This design was run with a modified .lib file in place of the original IHP SG13G2 PDK's. Gate delays, capacitances and power were changed (see the excerpt below), so these are not the results of the original IHP SG13G2. The PDK's .lef, .gds and wire RC files are unchanged.

[src/rtl/irq_priority_controller_pkg.sv]
`default_nettype none
// ============================================================================
// Module      : irq_priority_controller_pkg
// Description : Shared constants and FSM state encoding for the 16-line
//               interrupt priority controller.
// Revision    : 1.0 - initial release
// ============================================================================
package irq_priority_controller_pkg;

    localparam int IRQ_LINES = 16;
    localparam int ID_W      = 4;

    typedef enum logic [1:0] {
        IDLE    = 2'd0,
        REQ     = 2'd1,
        SERVICE = 2'd2
    } irq_state_t;

endpackage : irq_priority_controller_pkg
`default_nettype wire

[src/rtl/irq_priority_controller_encoder.sv]
`default_nettype none
// ============================================================================
// Module      : Encoder_16
// Description : 16-to-4 one-hot to binary index encoder. The input must be
//               one-hot or zero; zero encodes to index 0.
// Ports       : i_onehot [15:0] one-hot input vector
//               o_index  [3:0]  binary index of the set bit
// Revision    : 1.0 - initial release
// ============================================================================
module Encoder_16 (
    input  logic [15:0] i_onehot,
    output logic [3:0]  o_index
);

    // Each index bit is the OR of all input positions whose index has that
    // bit set; valid only because at most one input bit is high.
    assign o_index[0] = |(i_onehot & 16'hAAAA);
    assign o_index[1] = |(i_onehot & 16'hCCCC);
    assign o_index[2] = |(i_onehot & 16'hF0F0);
    assign o_index[3] = |(i_onehot & 16'hFF00);

endmodule : Encoder_16
`default_nettype wire

[src/rtl/irq_priority_controller.sv]
`default_nettype none
// ============================================================================
// Module      : irq_priority_controller
// Description : 16-line interrupt controller. Lines are latched as edge- or
//               level-triggered, masked, and the lowest eligible line is
//               presented to the core via a req/ack/EOI handshake.
//               No nesting: one interrupt in flight at a time.
// Ports       : CLK         system clock
//               RESET       synchronous active-high reset
//               irq_lines   raw interrupt sources (synchronous to CLK)
//               mask_we     enable-mask write strobe
//               mask_wdata  new enable mask (1 = enabled)
//               mask_o      current enable mask
//               pending_o   current pending register
//               irq_req_o   interrupt request to the core
//               irq_id_o    index of the requested / in-service line
//               irq_ack_i   core claims the request
//               irq_eoi_i   core signals end of service
//               busy_o      high while an interrupt is in service
// Revision    : 1.0 - initial release
// ============================================================================
module irq_priority_controller
    import irq_priority_controller_pkg::*;
#(
    parameter logic [15:0] EDGE_LINES = 16'h0000,
    parameter logic [15:0] RESET_MASK = 16'h0000
) (
    input  logic                 CLK,
    input  logic                 RESET,
    input  logic [IRQ_LINES-1:0] irq_lines,
    input  logic                 mask_we,
    input  logic [IRQ_LINES-1:0] mask_wdata,
    output logic [IRQ_LINES-1:0] mask_o,
    output logic [IRQ_LINES-1:0] pending_o,
    output logic                 irq_req_o,
    output logic [ID_W-1:0]      irq_id_o,
    input  logic                 irq_ack_i,
    input  logic                 irq_eoi_i,
    output logic                 busy_o
);

    irq_state_t           r_state;
    irq_state_t           w_state_next;
    logic [IRQ_LINES-1:0] r_pending;
    logic [IRQ_LINES-1:0] r_lines_q;
    logic [IRQ_LINES-1:0] r_mask;
    logic [ID_W-1:0]      r_id;

    logic [IRQ_LINES-1:0] w_eligible;
    logic [IRQ_LINES-1:0] w_onehot;
    logic [ID_W-1:0]      w_sel_id;
    logic                 w_ack_take;
    logic                 w_id_load;
    logic [IRQ_LINES-1:0] w_clr;
    logic [IRQ_LINES-1:0] w_pending_next;

    // ------------------------------------------------------------------
    // Selection: isolate the lowest eligible line, then encode it.
    // ------------------------------------------------------------------
    assign w_eligible = r_pending & r_mask;
    assign w_onehot   = w_eligible & (~w_eligible + 16'd1);

    Encoder_16 u_encoder (
        .i_onehot (w_onehot),
        .o_index  (w_sel_id)
    );

    // ------------------------------------------------------------------
    // Pending update. Edge lines are sticky until acked; a fresh edge in
    // the ack cycle re-sets the bit (set wins). Level lines track input.
    // ------------------------------------------------------------------
    assign w_ack_take = (r_state == REQ) && irq_ack_i;
    assign w_clr      = {{(IRQ_LINES-1){1'b0}}, w_ack_take} << r_id;

    assign w_pending_next =
        (EDGE_LINES & ((irq_lines & ~r_lines_q) | (r_pending & ~w_clr))) |
        (~EDGE_LINES & irq_lines);

    always_ff @(posedge CLK) begin
        if (RESET) begin
            r_pending <= '0;
            r_lines_q <= '0;
            r_mask    <= RESET_MASK;
        end else begin
            r_pending <= w_pending_next;
            r_lines_q <= irq_lines;
            if (mask_we) begin
                r_mask <= mask_wdata;
            end
        end
    end

    // ------------------------------------------------------------------
    // Handshake FSM
    // ------------------------------------------------------------------
    always_ff @(posedge CLK) begin
        if (RESET) begin
            r_state <= IDLE;
            r_id    <= '0;
        end else begin
            r_state <= w_state_next;
            if (w_id_load) begin
                r_id <= w_sel_id;
            end
        end
    end

    always_comb begin
        w_state_next = r_state;
        w_id_load    = 1'b0;
        case (r_state)
            IDLE: begin
                if (w_eligible != '0) begin
                    w_id_load    = 1'b1;
                    w_state_next = REQ;
                end
            end
            REQ: begin
                // Mask/pending changes never withdraw an issued request;
                // ack takes precedence over a simultaneous eoi.
                if (irq_ack_i) begin
                    w_state_next = SERVICE;
                end
            end
            SERVICE: begin
                if (irq_eoi_i) begin
                    w_state_next = IDLE;
                end
            end
            default: begin
                w_state_next = IDLE;
            end
        endcase
    end

    assign irq_req_o = (r_state == REQ);
    assign busy_o    = (r_state == SERVICE);
    assign irq_id_o  = r_id;
    assign mask_o    = r_mask;
    assign pending_o = r_pending;

endmodule : irq_priority_controller
`default_nettype wire
[config.mk]
export PLATFORM = ihp-sg13g2
export DESIGN_NAME = irq_priority_controller
export DESIGN_NICKNAME = d
export VERILOG_FILES = /design/src/rtl/irq_priority_controller_pkg.sv /design/src/rtl/irq_priority_controller_encoder.sv /design/src/rtl/irq_priority_controller.sv
export SDC_FILE = /design/constraint.sdc
export NUM_CORES = 1
export LEC_CHECK = 0
export BUFFER_PORTS_ARGS = -buffer_cell sg13g2_buf_2
export CAP_MARGIN = 10
export CORE_MARGIN = 25
export CORE_UTILIZATION = 40
export DETAILED_ROUTE_END_ITERATION = 8
export HOLD_SLACK_MARGIN = 0.15
export LIB_FILES = /design/modified/sg13g2_stdcell_typ_1p20V_25C.lib
export PLACE_DENSITY = 0.68
export SYNTH_ARGS = -nofsm -noshare
export SYNTH_HDL_FRONTEND = slang
export SYNTH_SLANG_ARGS = --single-unit
[constraint.sdc]
create_clock -name CLK -period 1.9 [get_ports CLK]
set_input_delay 0.095 -clock CLK [delete_from_list [all_inputs] [get_ports CLK]]
set_output_delay 0.095 -clock CLK [all_outputs]
set_load 0.03 [all_outputs]
[ihp-sg13g2_excerpts/config.mk]
# From ihp-sg13g2/config.mk (excerpt)
# A value set with ?= is a default, which the design's own settings replace.
export DONT_USE_CELLS += \
sg13g2_lgcp_1 \
sg13g2_sighold \
sg13g2_slgcp_1 \
sg13g2_dfrbp_2
export MIN_ROUTING_LAYER    ?= Metal2
export MAX_ROUTING_LAYER    ?= Metal5
[ihp-sg13g2_excerpts/tech.lef]
# From ihp-sg13g2/lef/sg13g2_tech.lef (excerpt)
LAYER Metal1
  TYPE ROUTING ;
  DIRECTION HORIZONTAL ;
  PITCH 0.42 ;
  WIDTH 0.16 ;
END Metal1
LAYER Metal2
  TYPE ROUTING ;
  DIRECTION VERTICAL ;
  PITCH 0.48 ;
  WIDTH 0.20 ;
END Metal2
LAYER Metal3
  TYPE ROUTING ;
  DIRECTION HORIZONTAL ;
  PITCH 0.42 ;
  WIDTH 0.20 ;
END Metal3
LAYER Metal4
  TYPE ROUTING ;
  DIRECTION VERTICAL ;
  PITCH 0.48 ;
  WIDTH 0.20 ;
END Metal4
LAYER Metal5
  TYPE ROUTING ;
  DIRECTION HORIZONTAL ;
  PITCH 0.42 ;
  WIDTH 0.20 ;
END Metal5
# From ihp-sg13g2/lef/sg13g2_stdcell.lef (excerpt)
SITE CoreSite
  CLASS CORE ;
  SIZE 0.48 BY 3.78 ;
END CoreSite
[ihp-sg13g2_excerpts/setRC.tcl]
# From ihp-sg13g2/setRC.tcl (excerpt)
# kohm/um and pF/um, for estimates until the routed wires are extracted.
set_layer_rc -layer Metal2 -resistance 2.53519E-03 -capacitance 1.69121E-04
set_layer_rc -layer Metal3 -resistance 1.54329E-03 -capacitance 1.82832E-04
set_layer_rc -layer Metal4 -resistance 6.31424E-04 -capacitance 1.66454E-04
set_layer_rc -layer Metal5 -resistance 6.84051E-04 -capacitance 8.57431E-05
set_wire_rc -signal -resistance 2.07259E-03 -capacitance 1.73072E-04
set_wire_rc -clock -resistance 2.48603E-03 -capacitance 1.44812E-04
[ihp-sg13g2_excerpts/modified/cells.lib]
/* Modified .lib (not the original IHP SG13G2 values) */
/* Excerpt of the modified library that the flow read. Cells: for some kinds of gate, the type with
   the most instances after synthesis (run 1). It also covers part of the worst setup path after
   synthesis (run 1). Some of that path's arcs have their delay table, with only the index points
   near the path's slews and loads. Where several tables fit an arc's edges, the slowest sets its
   delay; tables that set no delay on this path are left out. The other tables are samples, cut to
   their first index points. Everything else is left out. */
/* /design/modified/sg13g2_stdcell_typ_1p20V_25C.lib (modified) */
library (sg13g2_stdcell_typ_1p20V_25C) {
  delay_model : table_lookup;
  capacitive_load_unit (1,pf);
  leakage_power_unit : "1pW";
  time_unit : "1ns";
  voltage_unit : "1V";
  nom_voltage : 1.2;
  power_lut_template (POWER_7x7ds1) {
    variable_1 : input_transition_time;
    variable_2 : total_output_net_capacitance;
  }
  lu_table_template (TIMING_DELAY_7x7ds1) {
    variable_1 : input_net_transition;
    variable_2 : total_output_net_capacitance;
  }
  power_lut_template (passive_POWER_7x1ds1) {
    variable_1 : input_transition_time;
  }
  cell (sg13g2_a21oi_1) {
    area : 9.072;
    cell_leakage_power : 58.3833;
    pin (Y) {
      direction : "output";
      function : "!((A1*A2)+B1)";
      internal_power () {
        related_pin : "B1";
        rise_power (POWER_7x7ds1) {
          index_1 ("0.0186, 0.0966, 0.174");
          index_2 ("0.001, 0.0234, 0.039");
          values ( \
            "0.00160949, 0.00193062, 0.00190099", \
            "0.00156683, 0.00175201, 0.00178648", \
            "0.00167735, 0.00169707, 0.00173977" \
          );
        }
      }
    }
    pin (A1) {
      direction : "input";
      capacitance : 0.00427977;
      rise_capacitance : 0.00424001;
      fall_capacitance : 0.00431953;
    }
    pin (A2) {
      direction : "input";
      capacitance : 0.00433028;
      rise_capacitance : 0.00439606;
      fall_capacitance : 0.00426449;
    }
    pin (B1) {
      direction : "input";
      capacitance : 0.00408717;
      rise_capacitance : 0.0041873;
      fall_capacitance : 0.00398706;
    }
  }
  cell (sg13g2_a221oi_1) {
    area : 14.5152;
    pin (Y) {
      direction : "output";
      function : "!((A1*A2)+(B1*B2)+C1)";
      timing () {
        related_pin : "B2";
        timing_sense : negative_unate;
        timing_type : combinational;
        when : "(A1 * !A2 * B1 * !C1)";
        cell_rise (TIMING_DELAY_7x7ds1) {
          index_1 ("0.0966, 0.174, 0.3294");
          index_2 ("0.001, 0.0234");
          values ( \
            "0.203038, 0.503009", \
            "0.234659, 0.542868", \
            "0.283188, 0.619824" \
          );
        }
      }
    }
    pin (A1) {
      direction : "input";
      capacitance : 0.0042125;
      rise_capacitance : 0.00417657;
      fall_capacitance : 0.00424843;
    }
    pin (A2) {
      direction : "input";
      capacitance : 0.00426351;
      rise_capacitance : 0.00433208;
      fall_capacitance : 0.00419495;
    }
    pin (B1) {
      direction : "input";
      capacitance : 0.00415283;
      rise_capacitance : 0.00414102;
      fall_capacitance : 0.00416465;
    }
    pin (B2) {
      direction : "input";
      capacitance : 0.00428924;
      rise_capacitance : 0.00438106;
      fall_capacitance : 0.00419743;
    }
    pin (C1) {
      direction : "input";
      capacitance : 0.00405538;
      rise_capacitance : 0.00416539;
      fall_capacitance : 0.00394537;
    }
  }
  cell (sg13g2_a22oi_1) {
    area : 10.8486;
    pin (Y) {
      direction : "output";
      function : "!((A1*A2)+(B1*B2))";
      timing () {
        related_pin : "A2";
        timing_sense : negative_unate;
        timing_type : combinational;
        when : "(A1 * B1)";
        cell_rise (TIMING_DELAY_7x7ds1) {
          index_1 ("0.0186, 0.0966, 0.174, 0.3294");
          index_2 ("0.001, 0.0234, 0.039");
          values ( \
            "0.0914732, 0.286333, 0.419647", \
            "0.136241, 0.336667, 0.470804", \
            "0.164267, 0.378919, 0.514051", \
            "0.201995, 0.45345, 0.596688" \
          );
        }
      }
    }
    pin (A1) {
      direction : "input";
      capacitance : 0.00440713;
      rise_capacitance : 0.00437441;
      fall_capacitance : 0.00443984;
    }
    pin (A2) {
      direction : "input";
      capacitance : 0.00439588;
      rise_capacitance : 0.00446883;
      fall_capacitance : 0.00432295;
    }
    pin (B1) {
      direction : "input";
      capacitance : 0.00431378;
      rise_capacitance : 0.00450857;
      fall_capacitance : 0.00411899;
    }
    pin (B2) {
      direction : "input";
      capacitance : 0.00428185;
      rise_capacitance : 0.00437188;
      fall_capacitance : 0.00419184;
    }
  }
  cell (sg13g2_and2_1) {
    area : 9.072;
    cell_leakage_power : 64.6767;
    pin (X) {
      direction : "output";
      function : "(A*B)";
      timing () {
        related_pin : "A";
        timing_sense : positive_unate;
        timing_type : combinational;
        cell_rise (TIMING_DELAY_7x7ds1) {
          index_1 ("0.0186, 0.0966, 0.174");
          index_2 ("0.001, 0.0234");
          values ( \
            "0.0629826, 0.128328", \
            "0.0935628, 0.159833", \
            "0.11363, 0.180685" \
          );
        }
      }
    }
    pin (A) {
      direction : "input";
      capacitance : 0.00355958;
      rise_capacitance : 0.00356212;
      fall_capacitance : 0.00355704;
    }
    pin (B) {
      direction : "input";
      capacitance : 0.00355057;
      rise_capacitance : 0.0036253;
      fall_capacitance : 0.00347584;
    }
  }
  cell (sg13g2_buf_1) {
    area : 7.2576;
    cell_leakage_power : 38.6109;
    pin (X) {
      direction : "output";
      function : "A";
      timing () {
        related_pin : "A";
        timing_sense : positive_unate;
        timing_type : combinational;
        cell_rise (TIMING_DELAY_7x7ds1) {
          index_1 ("0.0186, 0.0966, 0.174");
          index_2 ("0.001, 0.0234");
          values ( \
            "0.0815095, 0.189117", \
            "0.136078, 0.244734", \
            "0.170212, 0.280078" \
          );
        }
      }
    }
    pin (A) {
      direction : "input";
      capacitance : 0.00210495;
      rise_capacitance : 0.00213224;
      fall_capacitance : 0.00207767;
    }
  }
  cell (sg13g2_dfrbpq_1) {
    area : 48.9888;
    cell_leakage_power : 275.679;
    pin (Q) {
      direction : "output";
      function : "IQ";
      timing () {
        related_pin : "CLK";
        timing_sense : non_unate;
        timing_type : rising_edge;
        cell_fall (TIMING_DELAY_7x7ds1) {
          index_1 ("0.0186, 0.0966");
          index_2 ("0.001, 0.0234, 0.039");
          values ( \
            "0.168171, 0.227939, 0.265667", \
            "0.209164, 0.26907, 0.306947" \
          );
        }
      }
    }
    pin (CLK) {
      direction : "input";
      capacitance : 0.0025758;
      rise_capacitance : 0.0027615;
      fall_capacitance : 0.00235916;
      internal_power () {
        rise_power (passive_POWER_7x1ds1) {
          index_1 ("0.0186, 0.0966");
          values ( \
            "0.00961072, 0.00927463" \
          );
        }
      }
    }
    pin (D) {
      direction : "input";
      capacitance : 0.00132025;
      rise_capacitance : 0.00131086;
      fall_capacitance : 0.00132964;
    }
    pin (RESET_B) {
      direction : "input";
      capacitance : 0.00473059;
      rise_capacitance : 0.00473983;
      fall_capacitance : 0.00472289;
    }
    ff (IQ,IQN) {
      clear : "RESET_B'";
      clocked_on : "CLK";
      next_state : "D";
    }
  }
  cell (sg13g2_inv_1) {
    area : 5.4432;
    cell_leakage_power : 45.3623;
    pin (Y) {
      direction : "output";
      function : "!(A)";
      timing () {
        related_pin : "A";
        timing_sense : negative_unate;
        timing_type : combinational;
        cell_rise (TIMING_DELAY_7x7ds1) {
          index_1 ("0.0186, 0.0966");
          index_2 ("0.001, 0.0234");
          values ( \
            "0.0335205, 0.138382", \
            "0.0649284, 0.207628" \
          );
        }
      }
    }
    pin (A) {
      direction : "input";
      capacitance : 0.00335492;
      rise_capacitance : 0.00341546;
      fall_capacitance : 0.00329438;
    }
  }
  cell (sg13g2_nand2_1) {
    area : 7.2576;
    cell_leakage_power : 48.7474;
    pin (Y) {
      direction : "output";
      function : "!(A*B)";
      internal_power () {
        related_pin : "B";
        rise_power (POWER_7x7ds1) {
          index_1 ("0.0186, 0.0966, 0.174");
          index_2 ("0.001, 0.0234");
          values ( \
            "0.0012468, 0.0013411", \
            "0.00114929, 0.00125409", \
            "0.00122365, 0.00121467" \
          );
        }
      }
    }
    pin (A) {
      direction : "input";
      capacitance : 0.00277049;
      rise_capacitance : 0.00281053;
      fall_capacitance : 0.00273045;
    }
    pin (B) {
      direction : "input";
      capacitance : 0.002859;
      rise_capacitance : 0.00297219;
      fall_capacitance : 0.00274579;
    }
  }
  cell (sg13g2_nand4_1) {
    area : 10.8864;
    pin (Y) {
      direction : "output";
      function : "!(A*B*C*D)";
      timing () {
        related_pin : "B";
        timing_sense : negative_unate;
        timing_type : combinational;
        cell_fall (TIMING_DELAY_7x7ds1) {
          index_1 ("0.174, 0.3294, 0.6408");
          index_2 ("0.001, 0.0234, 0.039");
          values ( \
            "0.138643, 0.373914, 0.52252", \
            "0.170602, 0.440194, 0.595002", \
            "0.215581, 0.550189, 0.723223" \
          );
        }
      }
    }
    pin (A) {
      direction : "input";
      capacitance : 0.00275619;
      rise_capacitance : 0.00278637;
      fall_capacitance : 0.002726;
    }
    pin (B) {
      direction : "input";
      capacitance : 0.00288993;
      rise_capacitance : 0.0029827;
      fall_capacitance : 0.00279714;
    }
    pin (C) {
      direction : "input";
      capacitance : 0.00290791;
      rise_capacitance : 0.00301288;
      fall_capacitance : 0.00280293;
    }
    pin (D) {
      direction : "input";
      capacitance : 0.00287937;
      rise_capacitance : 0.00299642;
      fall_capacitance : 0.00276232;
    }
  }
  cell (sg13g2_nor2b_1) {
    area : 9.072;
    cell_leakage_power : 74.2471;
    pin (Y) {
      direction : "output";
      function : "!(A+!B_N)";
    }
    pin (A) {
      direction : "input";
      capacitance : 0.00318659;
      rise_capacitance : 0.00326714;
      fall_capacitance : 0.00310604;
    }
    pin (B_N) {
      direction : "input";
      capacitance : 0.00246986;
      rise_capacitance : 0.00250278;
      fall_capacitance : 0.00243696;
    }
  }
  cell (sg13g2_nor3_1) {
    area : 9.072;
    pin (Y) {
      direction : "output";
      function : "!(A+B+C)";
      timing () {
        related_pin : "A";
        timing_sense : negative_unate;
        timing_type : combinational;
        cell_fall (TIMING_DELAY_7x7ds1) {
          index_1 ("0.174, 0.3294");
          index_2 ("0.001, 0.0234");
          values ( \
            "0.112348, 0.234588", \
            "0.149122, 0.314203" \
          );
        }
      }
    }
    pin (A) {
      direction : "input";
      capacitance : 0.00328197;
      rise_capacitance : 0.00323744;
      fall_capacitance : 0.00332648;
    }
    pin (B) {
      direction : "input";
      capacitance : 0.00329426;
      rise_capacitance : 0.00328379;
      fall_capacitance : 0.00330475;
    }
    pin (C) {
      direction : "input";
      capacitance : 0.00315965;
      rise_capacitance : 0.00324404;
      fall_capacitance : 0.00307526;
    }
  }
  cell (sg13g2_o21ai_1) {
    area : 9.072;
    cell_leakage_power : 55.7216;
    pin (Y) {
      direction : "output";
      function : "!((A1+A2)*B1)";
      timing () {
        related_pin : "A2";
        timing_sense : negative_unate;
        timing_type : combinational;
        cell_rise (TIMING_DELAY_7x7ds1) {
          index_1 ("0.174, 0.3294");
          index_2 ("0.001, 0.0234, 0.039, 0.0648");
          values ( \
            "0.123738, 0.326946, 0.450251, 0.652634", \
            "0.157692, 0.400701, 0.531272, 0.736456" \
          );
        }
      }
    }
    pin (A1) {
      direction : "input";
      capacitance : 0.00451788;
      rise_capacitance : 0.004642;
      fall_capacitance : 0.00439375;
    }
    pin (A2) {
      direction : "input";
      capacitance : 0.0044764;
      rise_capacitance : 0.0047269;
      fall_capacitance : 0.0042259;
    }
    pin (B1) {
      direction : "input";
      capacitance : 0.0043009;
      rise_capacitance : 0.00442149;
      fall_capacitance : 0.00418032;
    }
  }
  cell (sg13g2_or3_2) {
    area : 14.5152;
    cell_leakage_power : 80.0809;
    pin (X) {
      direction : "output";
      function : "(A+B+C)";
      timing () {
        related_pin : "A";
        timing_sense : positive_unate;
        timing_type : combinational;
        cell_rise (TIMING_DELAY_7x7ds1) {
          index_1 ("0.0186, 0.0966, 0.174");
          index_2 ("0.001, 0.0468");
          values ( \
            "0.0774474, 0.154051", \
            "0.122975, 0.200313", \
            "0.155593, 0.235041" \
          );
        }
      }
    }
    pin (A) {
      direction : "input";
      capacitance : 0.00307697;
      rise_capacitance : 0.00308684;
      fall_capacitance : 0.00306709;
    }
    pin (B) {
      direction : "input";
      capacitance : 0.00300063;
      rise_capacitance : 0.00304203;
      fall_capacitance : 0.00295923;
    }
    pin (C) {
      direction : "input";
      capacitance : 0.00285208;
      rise_capacitance : 0.00296905;
      fall_capacitance : 0.00273512;
    }
  }
  cell (sg13g2_tiehi) {
    area : 7.2576;
    cell_leakage_power : 26.7104;
    pin (L_HI) {
      direction : "output";
      function : "1";
    }
  }
}
The following results are with the modified .lib, not the original.
======== After elaboration in Yosys (flattened, before gate mapping) ========
Index checks and enable logic that the tools add are counted.
Widths: inputs -> output; s select.
storage, ports and cells
  register bits ........................... 38
  bits of input ports ..................... 37
  output and inout bits ................... 38
  logic and storage cells ................. 26
operators by class
  $add $sub $neg .......................... 1
  equality and inequality tests ........... 5
  multiplexer cells ....................... 6
  bitwise logic cells ..................... 3
  reduce and logical (&&, ||, !) cells .... 7
operators with widths
  operator               number
  $and 16x16->16         2
  $reduce_or 8->1        4
  $add 16x1->16 const B  1
  $not 16->16            1
  $reduce_bool 16->1     1
  $mux 2                 3
  $pmux 2 s3             1
  $ne 2x2->1 const B     2
  $reduce_and 3->1       1
  $eq 2x1->1 const B     1
  $eq 2x2->1 const B     1
  $logic_not 2->1        1
  $mux 1                 2
  $ne 2x1->1 const B     1

======== Logic depth before layout (Yosys ltp) ========
Gate-level depths: netlist (run 1).
  word-level depth ........................ 5
  mapped depth ............................ 5

======== By module ========
From an unflattened synthesis (run 1), not the netlist that was laid out.
unflattened totals
  cells, all modules ...................... 203
  area, all modules ....................... 3397.9 µm²
by module, submodules not included
  module                   times used  cells an instance  area each (µm²)  sequential area each (µm²)
  irq_priority_controller  1           193                3281.8           1861.6
  Encoder_16               1           10                 116.1            0.0

======== Worst setup path before layout (run 1) ========
Ideal clock, no wire load.
  path type ............................... reg2reg
  start ................................... reg r_pending[11], in the netlist pending_o[11]
  end ..................................... reg r_id[0], in the netlist irq_id_o[0]
  library setup time ...................... 169 ps
  arrival ................................. 1481 ps
  required time ........................... 1731 ps
  setup slack ............................. 250 ps
  stages on the path, launching flop included .. 6
  cell sequence ........................... dfrbpq_1 > a22oi_1 > nand4_1 > o21ai_1 > nor3_1 > a221oi_1
on the way
  cells in the longest elaborated chain, start to end .. 5
  elaborated cells between the ends (all ways) .. 8
  classes of those cells .................. add/sub (1); mux (2); bitwise (3); reduce/logical (2)
RTL lines
  what                    line                                   source
  from (decl)             irq_priority_controller.sv:44          logic [IRQ_LINES-1:0] r_pending;
  from (signal assigned)  irq_priority_controller.sv:85          r_pending <= w_pending_next;
  $and 16x16->16 *        irq_priority_controller.sv:60          assign w_eligible = r_pending & r_mask;
  $not 16->16             irq_priority_controller.sv:61          assign w_onehot = w_eligible & (~w_eligible + 16'd1);
  $add 16x1->16           irq_priority_controller.sv:61
  $and 16x16->16          irq_priority_controller.sv:61
  $reduce_or 8->1         irq_priority_controller_encoder.sv:17  assign o_index[0] = |(i_onehot & 16'hAAAA);
  to (signal assigned)    irq_priority_controller.sv:103         r_id <= w_sel_id;
  to (decl)               irq_priority_controller.sv:47          logic [ID_W-1:0] r_id;
Mark *: on every way between the ends. The rest lies on a longest branch, timed or not.
A chain may end at the register's enable or synchronous reset.

======== Worst setup path in the final report (run 1) ========
  start ................................... reg r_pending[4], in the netlist pending_o[4]
  end ..................................... reg r_id[2], in the netlist irq_id_o[2]
on the way
  cells in the longest elaborated chain, start to end .. 5
  elaborated cells between the ends (all ways) .. 8
  classes of those cells .................. add/sub (1); mux (2); bitwise (3); reduce/logical (2)
RTL lines
  what              line                                   source
  $and 16x16->16 *  irq_priority_controller.sv:60
  $not 16->16       irq_priority_controller.sv:61
  $add 16x1->16     irq_priority_controller.sv:61
  $and 16x16->16    irq_priority_controller.sv:61
  $reduce_or 8->1   irq_priority_controller_encoder.sv:19  assign o_index[2] = |(i_onehot & 16'hF0F0);
Marked as above.

======== Use of the excerpt's cells after synthesis (run 1) ========
instances and area
  cell type                     number  area (µm²)
  dfrbpq_1                      38      1861.6
  nand2_1                       30      217.7
  a21oi_1                       21      190.5
  nor2b_1                       19      172.4
  a22oi_1                       11      119.3
  buf_1                         7       50.8
  a221oi_1                      3       43.5
  o21ai_1                       3       27.2
  nand4_1                       2       21.8
  and2_1                        2       18.1
  inv_1                         2       10.9
  or3_2                         1       14.5
  nor3_1                        1       9.1
  tiehi                         1       7.3
  types not in the excerpt (5)  30      277.6
  all cells                     171     3042.3

======== Cell delays on the worst setup path before layout (run 1) ========
Ideal clock, no wire load.
start of the path
  path type ............................... reg2reg
  clock arrival at the launching flip-flop .. 0.0000 ns
arc by arc
  cell type  timing arc  transitions   input slew (ns)  fanout  output load (pF)  arc delay (ns)  arrival at the output (ns)
  dfrbpq_1   CLK -> Q    rise -> fall  0.0000           3       0.0371            0.2513          0.2513
  a22oi_1    A2 -> Y     fall -> rise  0.1302           4       0.0134            0.2630          0.5143
  nand4_1    B -> Y      rise -> fall  0.2398           2       0.0085            0.2357          0.7500
  o21ai_1    A2 -> Y     fall -> rise  0.1882           7       0.0246            0.3433          1.0933
  nor3_1     A -> Y      rise -> fall  0.3236           1       0.0042            0.1711          1.2644
  a221oi_1   B2 -> Y     fall -> rise  0.1191           1       0.0013            0.2164          1.4808
end of the path
  arrival ................................. 1.4808 ns
  required time ........................... 1.7308 ns
  setup slack ............................. 0.2500 ns

The following results are with the modified .lib, not the original.
==> flow_summary_export.csv, run 1 <==
group,metric,value,unit
run_status,status,"finished clean",
die,die_x,137.2,um
power_and_ir_drop,power.density,308.4,mW/mm2
sta,period_needed,1657,ps
sta,period_share,87.19,%
drt,wl_metal4,154,um
cells_and_area,area_delta_synth_final,58.02,%
synth,syn-instance-count,171,
worst_hold_path,hp-class,"input port to flop",
clocking,clk_pin_slew_worst_paths,70,ps
clocking,cts_sinks,38,
worst_setup_path,cp.arrival,1910,ps
sta,drv_fanout,0,
sta,slew_violations,0,
die,start_util,42.35,%
die,taps,0,
die,die_h,137.2,um
sta,hold_viol,0,
synth,synth_most_common_cell,"dfrbpq_1",
place,gp_congestion,0.5152,
global_routing,grt_pass1_wl,11300,um
clocking,cts_buffers,9,
synth,yosysTopAreaCell,"dfrbpq_1",
worst_setup_path,slowest_stage,"buf_1",
drt,vias_per_cell,4.881,
synth,yosys-top-cells-area,"dfrbpq_1 61%, nand2_1 7.2%, a21oi_1 6.3%",
worst_setup_path,end_kind,"flop",
cells_and_area,layout.nets,374,
sta,rsz0062_at_grt,"false",
clocking,cts_root_buffer,"buf_4",
synth,yosys_most_used_dff,"dfrbpq_1",
die,core_area,0.007185,mm2
synth,synth-warning-count,1,
sta,tightest_slew,286.8,ps
worst_setup_path,crit_path_start_kind,"flop",
cells_and_area,fin_util,66.92,%
worst_setup_path,path_cells,"a22oi_1, nand4_1, o21ai_1, buf_1, or3_2, a21oi_1",
synth,synthTopCellsByCount,"38 x dfrbpq_1, 30 x nand2_1, 21 x a21oi_1",
cells_and_area,nFillCells,343,
die,rows,22,
global_routing,grt_pass1_vias,1643,
clocking,cts_resized,0,
sta,worst_slew_margin_rel,88.56,%
synth,seq_area_frac_synth,61.19,%
clocking,cts_tree,"done",
drt,dr.first_iter.drc_count,96,
power_and_ir_drop,leakagePower,84.66,nW
drt,metal2_length,4366,um
drt,firstDrtPassIters,4,
drt,vias,1645,
sta,setup_tns,0,ps
global_routing,grt_max_degree,9,
synth,ys_types,19,
global_routing,grt_overflow,0,
synth,avgSynthCellArea,17.79,um2
die,die_area,0.01883,mm2
drt,postRouteAntennaNets,0,
power_and_ir_drop,ir_worst_vdd,2632,uV
clocking,htreeDepth,3,
die,pin_count,75,
worst_setup_path,path_max_fanout,5,
global_routing,antenna_found_initial,0,
clocking,clock_latency,380,ps
global_routing,gr-usage-all-layers,5.493,%
sta,fin_skew,5.457,ps
place,dpl.hpwl,5726,um
synth,synth_top_area_share,61.19,%
drt,wl_metal3,2977,um
worst_setup_path,path_buf_inv,1,
sta,max_freq,603.7,MHz
synth,ys_ff_latch,38,
drt,drt-wirelength-per-cell,22.32,um
worst_setup_path,cp.required,2150,ps
place,io_buffers,74,
cells_and_area,layout-drive-gt1-share,26.11,%
drt,route.detailed.drc,0,
sta,holdWs,210.1,ps
drt,totalWireLength,7521,um
job,maxCapViolations,0,
worst_setup_path,critPathMaxStageDelay,290,ps
clocking,clock_path_buffers,2,
worst_setup_path,crit_type,"flop to flop",
worst_setup_path,path_delay_family,"compound AO/OA/AOI/OAI gates",
synth,netlist_area,0.003043,mm2
cells_and_area,diodes,0,
sta,setup_viol,0,
==> where the power goes <==
part           internal [mW]  total, mW  switching [mW]
sequential             0.981       1.01          0.0244
clock                  0.105      0.270           0.164
combinational         0.0760      0.208           0.132
==> per-stage QoR <==
| stage | worst slack, ps | std cells | instance area, um2 | power (mW) |
|---|---|---|---|---|
| 2_1_floorplan | 250.0 | 208 | 3311 | 1.133 |
| 3_5_place_dp | 260.7 | 287 | 4023 | 1.201 |
| 4_1_cts | 244.2 | 337 | 4808 | 1.495 |
| 3_3_place_gp | 283.8 | 287 | 4023 | 1.200 |
| 5_1_grt | 4.413 | 337 | 4808 | 1.554 |
| 6_report | 243.4 | 337 | 4808 | 1.483 |
==> timing repair <==
action | in CTS | in global routing
hold endpoints to repair | 36 | 0
setup endpoints to repair | 0 | 0
setup buffers | 0 | 0
hold buffers | 39 | 0
==> path summary, 6_finish.rpt <==
kind	startpoint	end	slack, ps	cells after the start
setup reg to reg	pending_o[4]$_SDFF_PP0_	irq_id_o[2]$_SDFFE_PP0P_	240	6
hold / removal	mask_we	mask_o[3]$_SDFFE_PP0P_	210	4
setup / recovery	pending_o[4]$_SDFF_PP0_	irq_id_o[2]$_SDFFE_PP0P_	240	6
hold reg to reg	irq_id_o[1]$_SDFFE_PP0P_	irq_id_o[1]$_SDFFE_PP0P_	360	2
==> area by class of cell <==
type / count / area [um2] / area share, %
Clock buffer: 11 / 148.8 / 3.094
Inverter: 2 / 10.89 / 0.2264
Multi-Input combinational cell: 123 / 1112 / 23.13
Sequential cell: 38 / 1862 / 38.72
Tie cell: 38 / 275.8 / 5.736
Timing Repair Buffer: 125 / 1399 / 29.09
==> flip-flops by register name, summed over array words and instances, names as in the netlist <==
| signal | flops |
|---|---|
| r_state | 2 |
| irq_id_o | 4 |
| mask_o | 16 |
| pending_o | 16 |
==> routing by layer <==
layer / vias up / GRT usage, % / part of all wire, %
Metal2: 717 / 14.78 / 58
Metal4: 2 / 0 / 2.0
Metal5: - / 0 / 0.31
Metal1: 907 / - / -
Metal3: 19 / 7.971 / 40
==> layout by cell type (no fill, tap or decap), types with 2 or more instances in the layout <==
master / count
a21o_1: 2
nand2_1: 30
dlygate4sd3_1: 39
inv_1: 2
tiehi: 38
o21ai_1: 3
a21oi_1: 21
buf_2: 78
nor2_1: 3
a221oi_1: 3
a22oi_1: 11
buf_4: 9
nand2b_1: 20
and2_1: 2
nand3_1: 4
buf_1: 10
nand4_1: 2
nor2b_1: 19
dfrbpq_1: 38
==> cells by family after synthesis <==
group	count (synthesis)	share of synthesized area [%]
other	1	0.2386
AND/OR/NAND/NOR	83	23.20
buffers and inverters	9	2.028
flip-flops	38	61.19
AO/OA/AOI/OAI	40	13.35
==> tightest hold or removal path, delay by kind of cell <==
kind,cells,cell delay (ps)
and+or+nand+nor,1,60
buffers and inverters,2,310
AOI/OAI and AO/OA,1,80
Power figures use the tool's default switching activity.
==> inputs of run 2 (changes only) <==
--- a/config.mk
+++ b/config.mk
@@ -12,7 +12,8 @@
 export DETAILED_ROUTE_END_ITERATION = 8
 export HOLD_SLACK_MARGIN = 0.15
 export LIB_FILES = /design/modified/sg13g2_stdcell_typ_1p20V_25C.lib
-export PLACE_DENSITY = 0.68
+export PLACE_DENSITY = 0.71
+export SKIP_LAST_GASP = 1
 export SYNTH_ARGS = -nofsm -noshare
 export SYNTH_HDL_FRONTEND = slang
 export SYNTH_SLANG_ARGS = --single-unit
==> constraint.sdc (replaced) <==
create_clock -name CLK -period 1.47 [get_ports CLK]
set_input_delay 0.0735 -clock CLK [delete_from_list [all_inputs] [get_ports CLK]]
set_output_delay 0.0735 -clock CLK [all_outputs]
set_load 0.03 [all_outputs]
The following results are with the modified .lib, not the original.
==> flow_summary_export.csv, run 2 (synthesis gave the netlist of run 1 again) <==
group,metric,value,unit
place,place_area,0.004242,mm2
drt,drt-wirelength-per-cell,21.22,um
worst_setup_path,r2r-start,"pending_o[0]$_SDFF_PP0_",
sta,drv_fanout,0,
place,dpl.hpwl,5990,um
drt,vias_per_cell,4.546,
sta,period_share,97.52,%
worst_setup_path,critical_path.startpoint,"pending_o[0]$_SDFF_PP0_",
global_routing,gr-usage-all-layers,5.752,%
sta,max_freq,697.5,MHz
clocking,clk_pin_slew_worst_paths,80,ps
power_and_ir_drop,ir_worst_vdd,3802,uV
global_routing,grt_overflow,0,
drt,wl_metal3,2924,um
power_and_ir_drop,clockPowerShare,19.1,%
power_and_ir_drop,switching_share,22.05,%
global_routing,grt_pass1_vias,1808,
worst_hold_path,min-delay-start,"mask_we",
die,die_area,0.01883,mm2
die,die_h,137.2,um
power_and_ir_drop,seqPwrFrac,66.2,%
sta,fin_skew,14.18,ps
power_and_ir_drop,p_switching,435.5,uW
die,core_area,0.007185,mm2
cells_and_area,layout.nets,403,
sta,slew_violations,0,
worst_setup_path,cp.arrival,1700,ps
sta,setup_viol,0,
sta,rsz0062_at_grt,"true",
global_routing,antenna_found_initial,0,
cells_and_area,diodes,0,
cells_and_area,area_delta_synth_final,68.16,%
sta,period_needed,1434,ps
cells_and_area,final_common_cell,"buf_2",
drt,postRouteAntennaNets,0,
power_and_ir_drop,leakagePower,75.22,nW
power_and_ir_drop,intPower,1.539,mW
die,taps,0,
worst_setup_path,path_max_fanout,3,
die,pin_count,75,
power_and_ir_drop,power.density,385.9,mW/mm2
place,gp_congestion,0.4996,
worst_hold_path,hp-class,"input port to flop",
clocking,clock_path_buffers,2,
worst_setup_path,crit_type,"flop to flop",
die,die_x,137.2,um
power_and_ir_drop,finalPower,1.975,mW
cells_and_area,layout_common_cells,"83 x buf_2, 38 x buf_1, 38 x dlygate4sd3_1, 38 x tiehi, 28 x nand2_1",
place,pre_cts_ws,24.34,ps
drt,vias,1682,
clocking,cts_sinks,38,
sta,layout_setup_ws,36.38,ps
power_and_ir_drop,combPwrFrac,14.7,%
drt,totalWireLength,7850,um
die,start_util,42.35,%
clocking,htreeDepth,3,
die,rows,22,
clocking,clock_latency,400,ps
clocking,cts_root_buffer,"buf_4",
cells_and_area,layout-drive-gt1-share,32.70,%
global_routing,grt_pass1_wl,12080,um
sta,tightest_slew,234.1,ps
drt,wl_metal4,23,um
clocking,cts_tree,"done",
run_status,status,"finished clean",
cells_and_area,fin_area,0.005117,mm2
place,io_buffers,74,
drt,metal2_length,4902,um
drt,firstDrtPassIters,4,
clocking,cts_buffers,9,
worst_setup_path,end_kind,"flop",
worst_setup_path,crit_path_start_kind,"flop",
worst_setup_path,cp.required,1730,ps
sta,hold_viol,0,
job,maxCapViolations,0,
sta,worst_slew_margin_rel,90.67,%
drt,dr.first_iter.drc_count,81,
sta,setup_tns,0,ps
global_routing,grt_max_degree,9,
drt,route.detailed.drc,0,
[run 2: cell types whose count changed in the layout (fill, tap and decap cells not counted), sizes merged]
cell | previous run | this run
dlygate4sd3 | 39 | 38
buf | 97 | 131
[run 2: final cells by class]
cell class                 instances  area [um2]
tie                               38       275.8
timing repair buffer             154        1626
multi-input combinational        123        1119
clock buffer                      15       177.8
fill                             357        2068
sequential                        38        1907
inverter                           2       10.89
[run 2: critical path, cell delays in order (launching register included)]
cell      delay, ps
dfrbpq_1        230
a22oi_1         200
nand4_1         220
o21ai_1         220
buf_2           250
nand3b_1        140
o21ai_1          60
[run 2: final timing paths]
check        slack (ps)  depth (start not counted)                  endpoint
max reg2reg          40                          6  irq_id_o[1]$_SDFFE_PP0P_
min reg2reg         360                          2  irq_id_o[1]$_SDFFE_PP0P_
max                  40                          6  irq_id_o[1]$_SDFFE_PP0P_
min                 120                          3    mask_o[1]$_SDFFE_PP0P_
[run 2: metrics by stage]
stage	hold slack, ps	instances	util (%)
floorplan	192.9	208	-
global placement	302.3	309	59.04
detailed placement	303.7	309	59.04
CTS	140.1	362	70.15
global route	166.7	370	71.21
finish	118.0	370	71.21
[run 2: power by group through the flow]
stage          clock network, mW  registers, mW  logic (mW)
2_1_floorplan                  0           1.38      0.0954
3_3_place_gp                   0           1.33       0.245
3_5_place_dp                   0           1.33       0.247
4_1_cts                    0.390           1.31       0.283
5_1_grt                    0.440           1.31       0.323
6_report                   0.378           1.31       0.290
[run 2: layer usage]
metal   share of wire, %  vias up  GRT usage (%)
Metal2                62      702          16.22
Metal3                37       10          7.770
Metal1                 -      970              -
Metal5                 0        -              0
Metal4              0.29        0              0
[run 2: repair_timing]
| item | in CTS | in global routing |
|---|---|---|
| gates resized for setup | 0 | 8 |
| setup endpoints to repair | 2 | 5 |
| endpoints found under the hold margin | 36 | 2 |
| hold buffers | 38 | 1 |
| pin swaps | 0 | 12 |
| setup buffers | 0 | 8 |
==> inputs of run 3 (changes only) <==
--- a/config.mk
+++ b/config.mk
@@ -6,13 +6,14 @@
 export NUM_CORES = 1
 export LEC_CHECK = 0
 export BUFFER_PORTS_ARGS = -buffer_cell sg13g2_buf_2
-export CAP_MARGIN = 10
+export CAP_MARGIN = 20
 export CORE_MARGIN = 25
 export CORE_UTILIZATION = 40
 export DETAILED_ROUTE_END_ITERATION = 8
 export HOLD_SLACK_MARGIN = 0.15
 export LIB_FILES = /design/modified/sg13g2_stdcell_typ_1p20V_25C.lib
 export PLACE_DENSITY = 0.71
+export SETUP_SLACK_MARGIN = 0.2
 export SKIP_LAST_GASP = 1
 export SYNTH_ARGS = -nofsm -noshare
 export SYNTH_HDL_FRONTEND = slang
The following results are with the modified .lib, not the original.
==> flow_summary_export.csv, run 3 (synthesis gave the netlist of run 1 again) <==
group,metric,value,unit
sta,rsz0062_at_grt,"true",
place,place_area,0.004238,mm2
power_and_ir_drop,ir_worst_vdd,4951,uV
power_and_ir_drop,leakagePower,72.04,nW
drt,totalWireLength,8694,um
cells_and_area,diodes,0,
sta,period_needed,1539,ps
drt,vias,1827,
cells_and_area,fin_area,0.005247,mm2
cells_and_area,final_common_cell,"buf_2",
worst_setup_path,cp.required,1690,ps
drt,vias_per_cell,4.783,
clocking,clock_latency,400,ps
sta,hold_viol,0,
place,io_buffers,74,
worst_setup_path,slowest_stage,"a221oi_1",
cells_and_area,instances_no_fill,382,
place,post-place-cells,309,
worst_setup_path,crit_type,"flop to flop",
sta,max_freq,649.7,MHz
drt,drt-wirelength-per-cell,22.76,um
clocking,cts_sinks,38,
cells_and_area,nFillCells,348,
worst_hold_path,hp-class,"input port to flop",
sta,setup_viol,4,
die,taps,0,
clocking,cts_tree,"done",
die,pin_count,75,
worst_setup_path,cp.arrival,1760,ps
cells_and_area,layout-drive-gt1-share,32.20,%
worst_setup_path,path_buf_inv,2,
sta,drv_fanout,0,
die,die_area,0.01883,mm2
die,die_h,137.2,um
worst_setup_path,r2r-start,"mask_o[1]$_SDFFE_PP0P_",
drt,route.detailed.drc,0,
job,maxCapViolations,0,
place,gp_congestion,0.5137,
cells_and_area,regArea,0.001909,mm2
sta,layout_setup_ws,-69.13,ps
place,dpl.hpwl,6217,um
sta,fin_skew,11.06,ps
worst_setup_path,path_cells,"a22oi_1, buf_2, buf_1, nand2_2, a221oi_1, nor3_1, a221oi_1",
cells_and_area,area_delta_synth_final,72.45,%
sta,period_share,104.7,%
cells_and_area,layout_common_cells,"80 x buf_2, 50 x buf_1, 40 x dlygate4sd3_1",
clocking,cts_buffers,9,
drt,postRouteAntennaNets,0,
drt,dr.first_iter.drc_count,121,
worst_setup_path,critical_path.startpoint,"mask_o[1]$_SDFFE_PP0P_",
worst_setup_path,ff2ff_setup_slack,-70,ps
run_status,violations,"negative setup slack",
die,start_util,42.35,%
sta,slew_violations,0,
clocking,htreeDepth,3,
worst_setup_path,crit_path_start_kind,"flop",
global_routing,gr-usage-all-layers,6.322,%
worst_setup_path,end_kind,"flop",
run_status,status,"complete, but fails checks",
global_routing,grt_pass1_wl,12970,um
cells_and_area,layout.nets,414,
worst_setup_path,crit_top_cell,"a221oi_1",
die,rows,22,
global_routing,grt_pass1_vias,1831,
global_routing,grt_overflow,0,
drt,firstDrtPassIters,4,
worst_setup_path,path_max_fanout,3,
die,core_area,0.007185,mm2
worst_setup_path,critPathMaxStageDelay,230,ps
worst_hold_path,min-delay-start,"RESET",
global_routing,grt_max_degree,9,
cells_and_area,multi_input_area,0.001132,mm2
sta,tightest_slew,300.3,ps
clocking,clk_pin_slew_worst_paths,70,ps
global_routing,antenna_found_initial,0,
clocking,cts_root_buffer,"buf_4",
die,die_x,137.2,um
worst_setup_path,path_delay_family,"compound AO/OA/AOI/OAI gates",
power_and_ir_drop,power.density,382.1,mW/mm2
clocking,clock_path_buffers,2,
sta,worst_slew_margin_rel,88.02,%
[run 3: final cells by class]
class,count,area share [%]
Clock buffer,16,3.527
Inverter,2,0.2075
Multi-Input combinational cell,123,21.58
Sequential cell,38,36.38
Tie cell,38,5.256
Timing Repair Buffer,165,33.06
[run 3: per-stage QoR]
stage	util [%]	setup slack (ps)	TNS (ps)	hold WS, ps	power (mW)
6_report	73.03	-69.13	-203.6	255.7	2.005
5_1_grt	73.03	-188.4	-719.1	256.2	2.100
4_1_cts	72.47	12.17	0	258.0	2.008
3_5_place_dp	58.99	-59.78	-60.71	306.1	1.578
3_3_place_gp	58.99	-23.89	-23.89	302.0	1.571
2_1_floorplan	-	-53.55	-53.55	192.9	1.476
[run 3: per-layer routing]
layer	vias to the layer above	global-route usage [%]	wire (um)
Metal1	995	-	-
Metal5	-	0	22
Metal3	48	7.843	3048
Metal2	782	18.56	5305
Metal4	2	0.1653	318
[run 3: final timing paths]
check                                                end  depth (start not counted)
worst max-delay path            irq_id_o[0]$_SDFFE_PP0P_                          7
worst min-delay path            irq_id_o[2]$_SDFFE_PP0P_                          3
worst max register to register  irq_id_o[0]$_SDFFE_PP0P_                          7
worst min register to register  irq_id_o[1]$_SDFFE_PP0P_                          2
[run 3: power breakdown]
group / internal (mW) / switching, mW
logic: 0.115 / 0.196
registers: 1.28 / 0.0262
clock network: 0.157 / 0.232
total: 1.55 / 0.454
[run 3: what timing repair did]
action | 4_1_cts | 5_1_grt
hold buffers | 40 | 2
pin swaps | 13 | 4
setup endpoints to repair | 5 | 11
endpoints found under the hold margin | 34 | 2
setup buffers | 15 | 2
resized for setup | 8 | 5
[run 3: worst reg2reg max path, delay by kind of cell (launching register included)]
kind,cells,stage delay (ps)
buffers and inverters,2,330
AOI/OAI and AO/OA,3,580
DFF,1,220
and+or+nand+nor,2,230
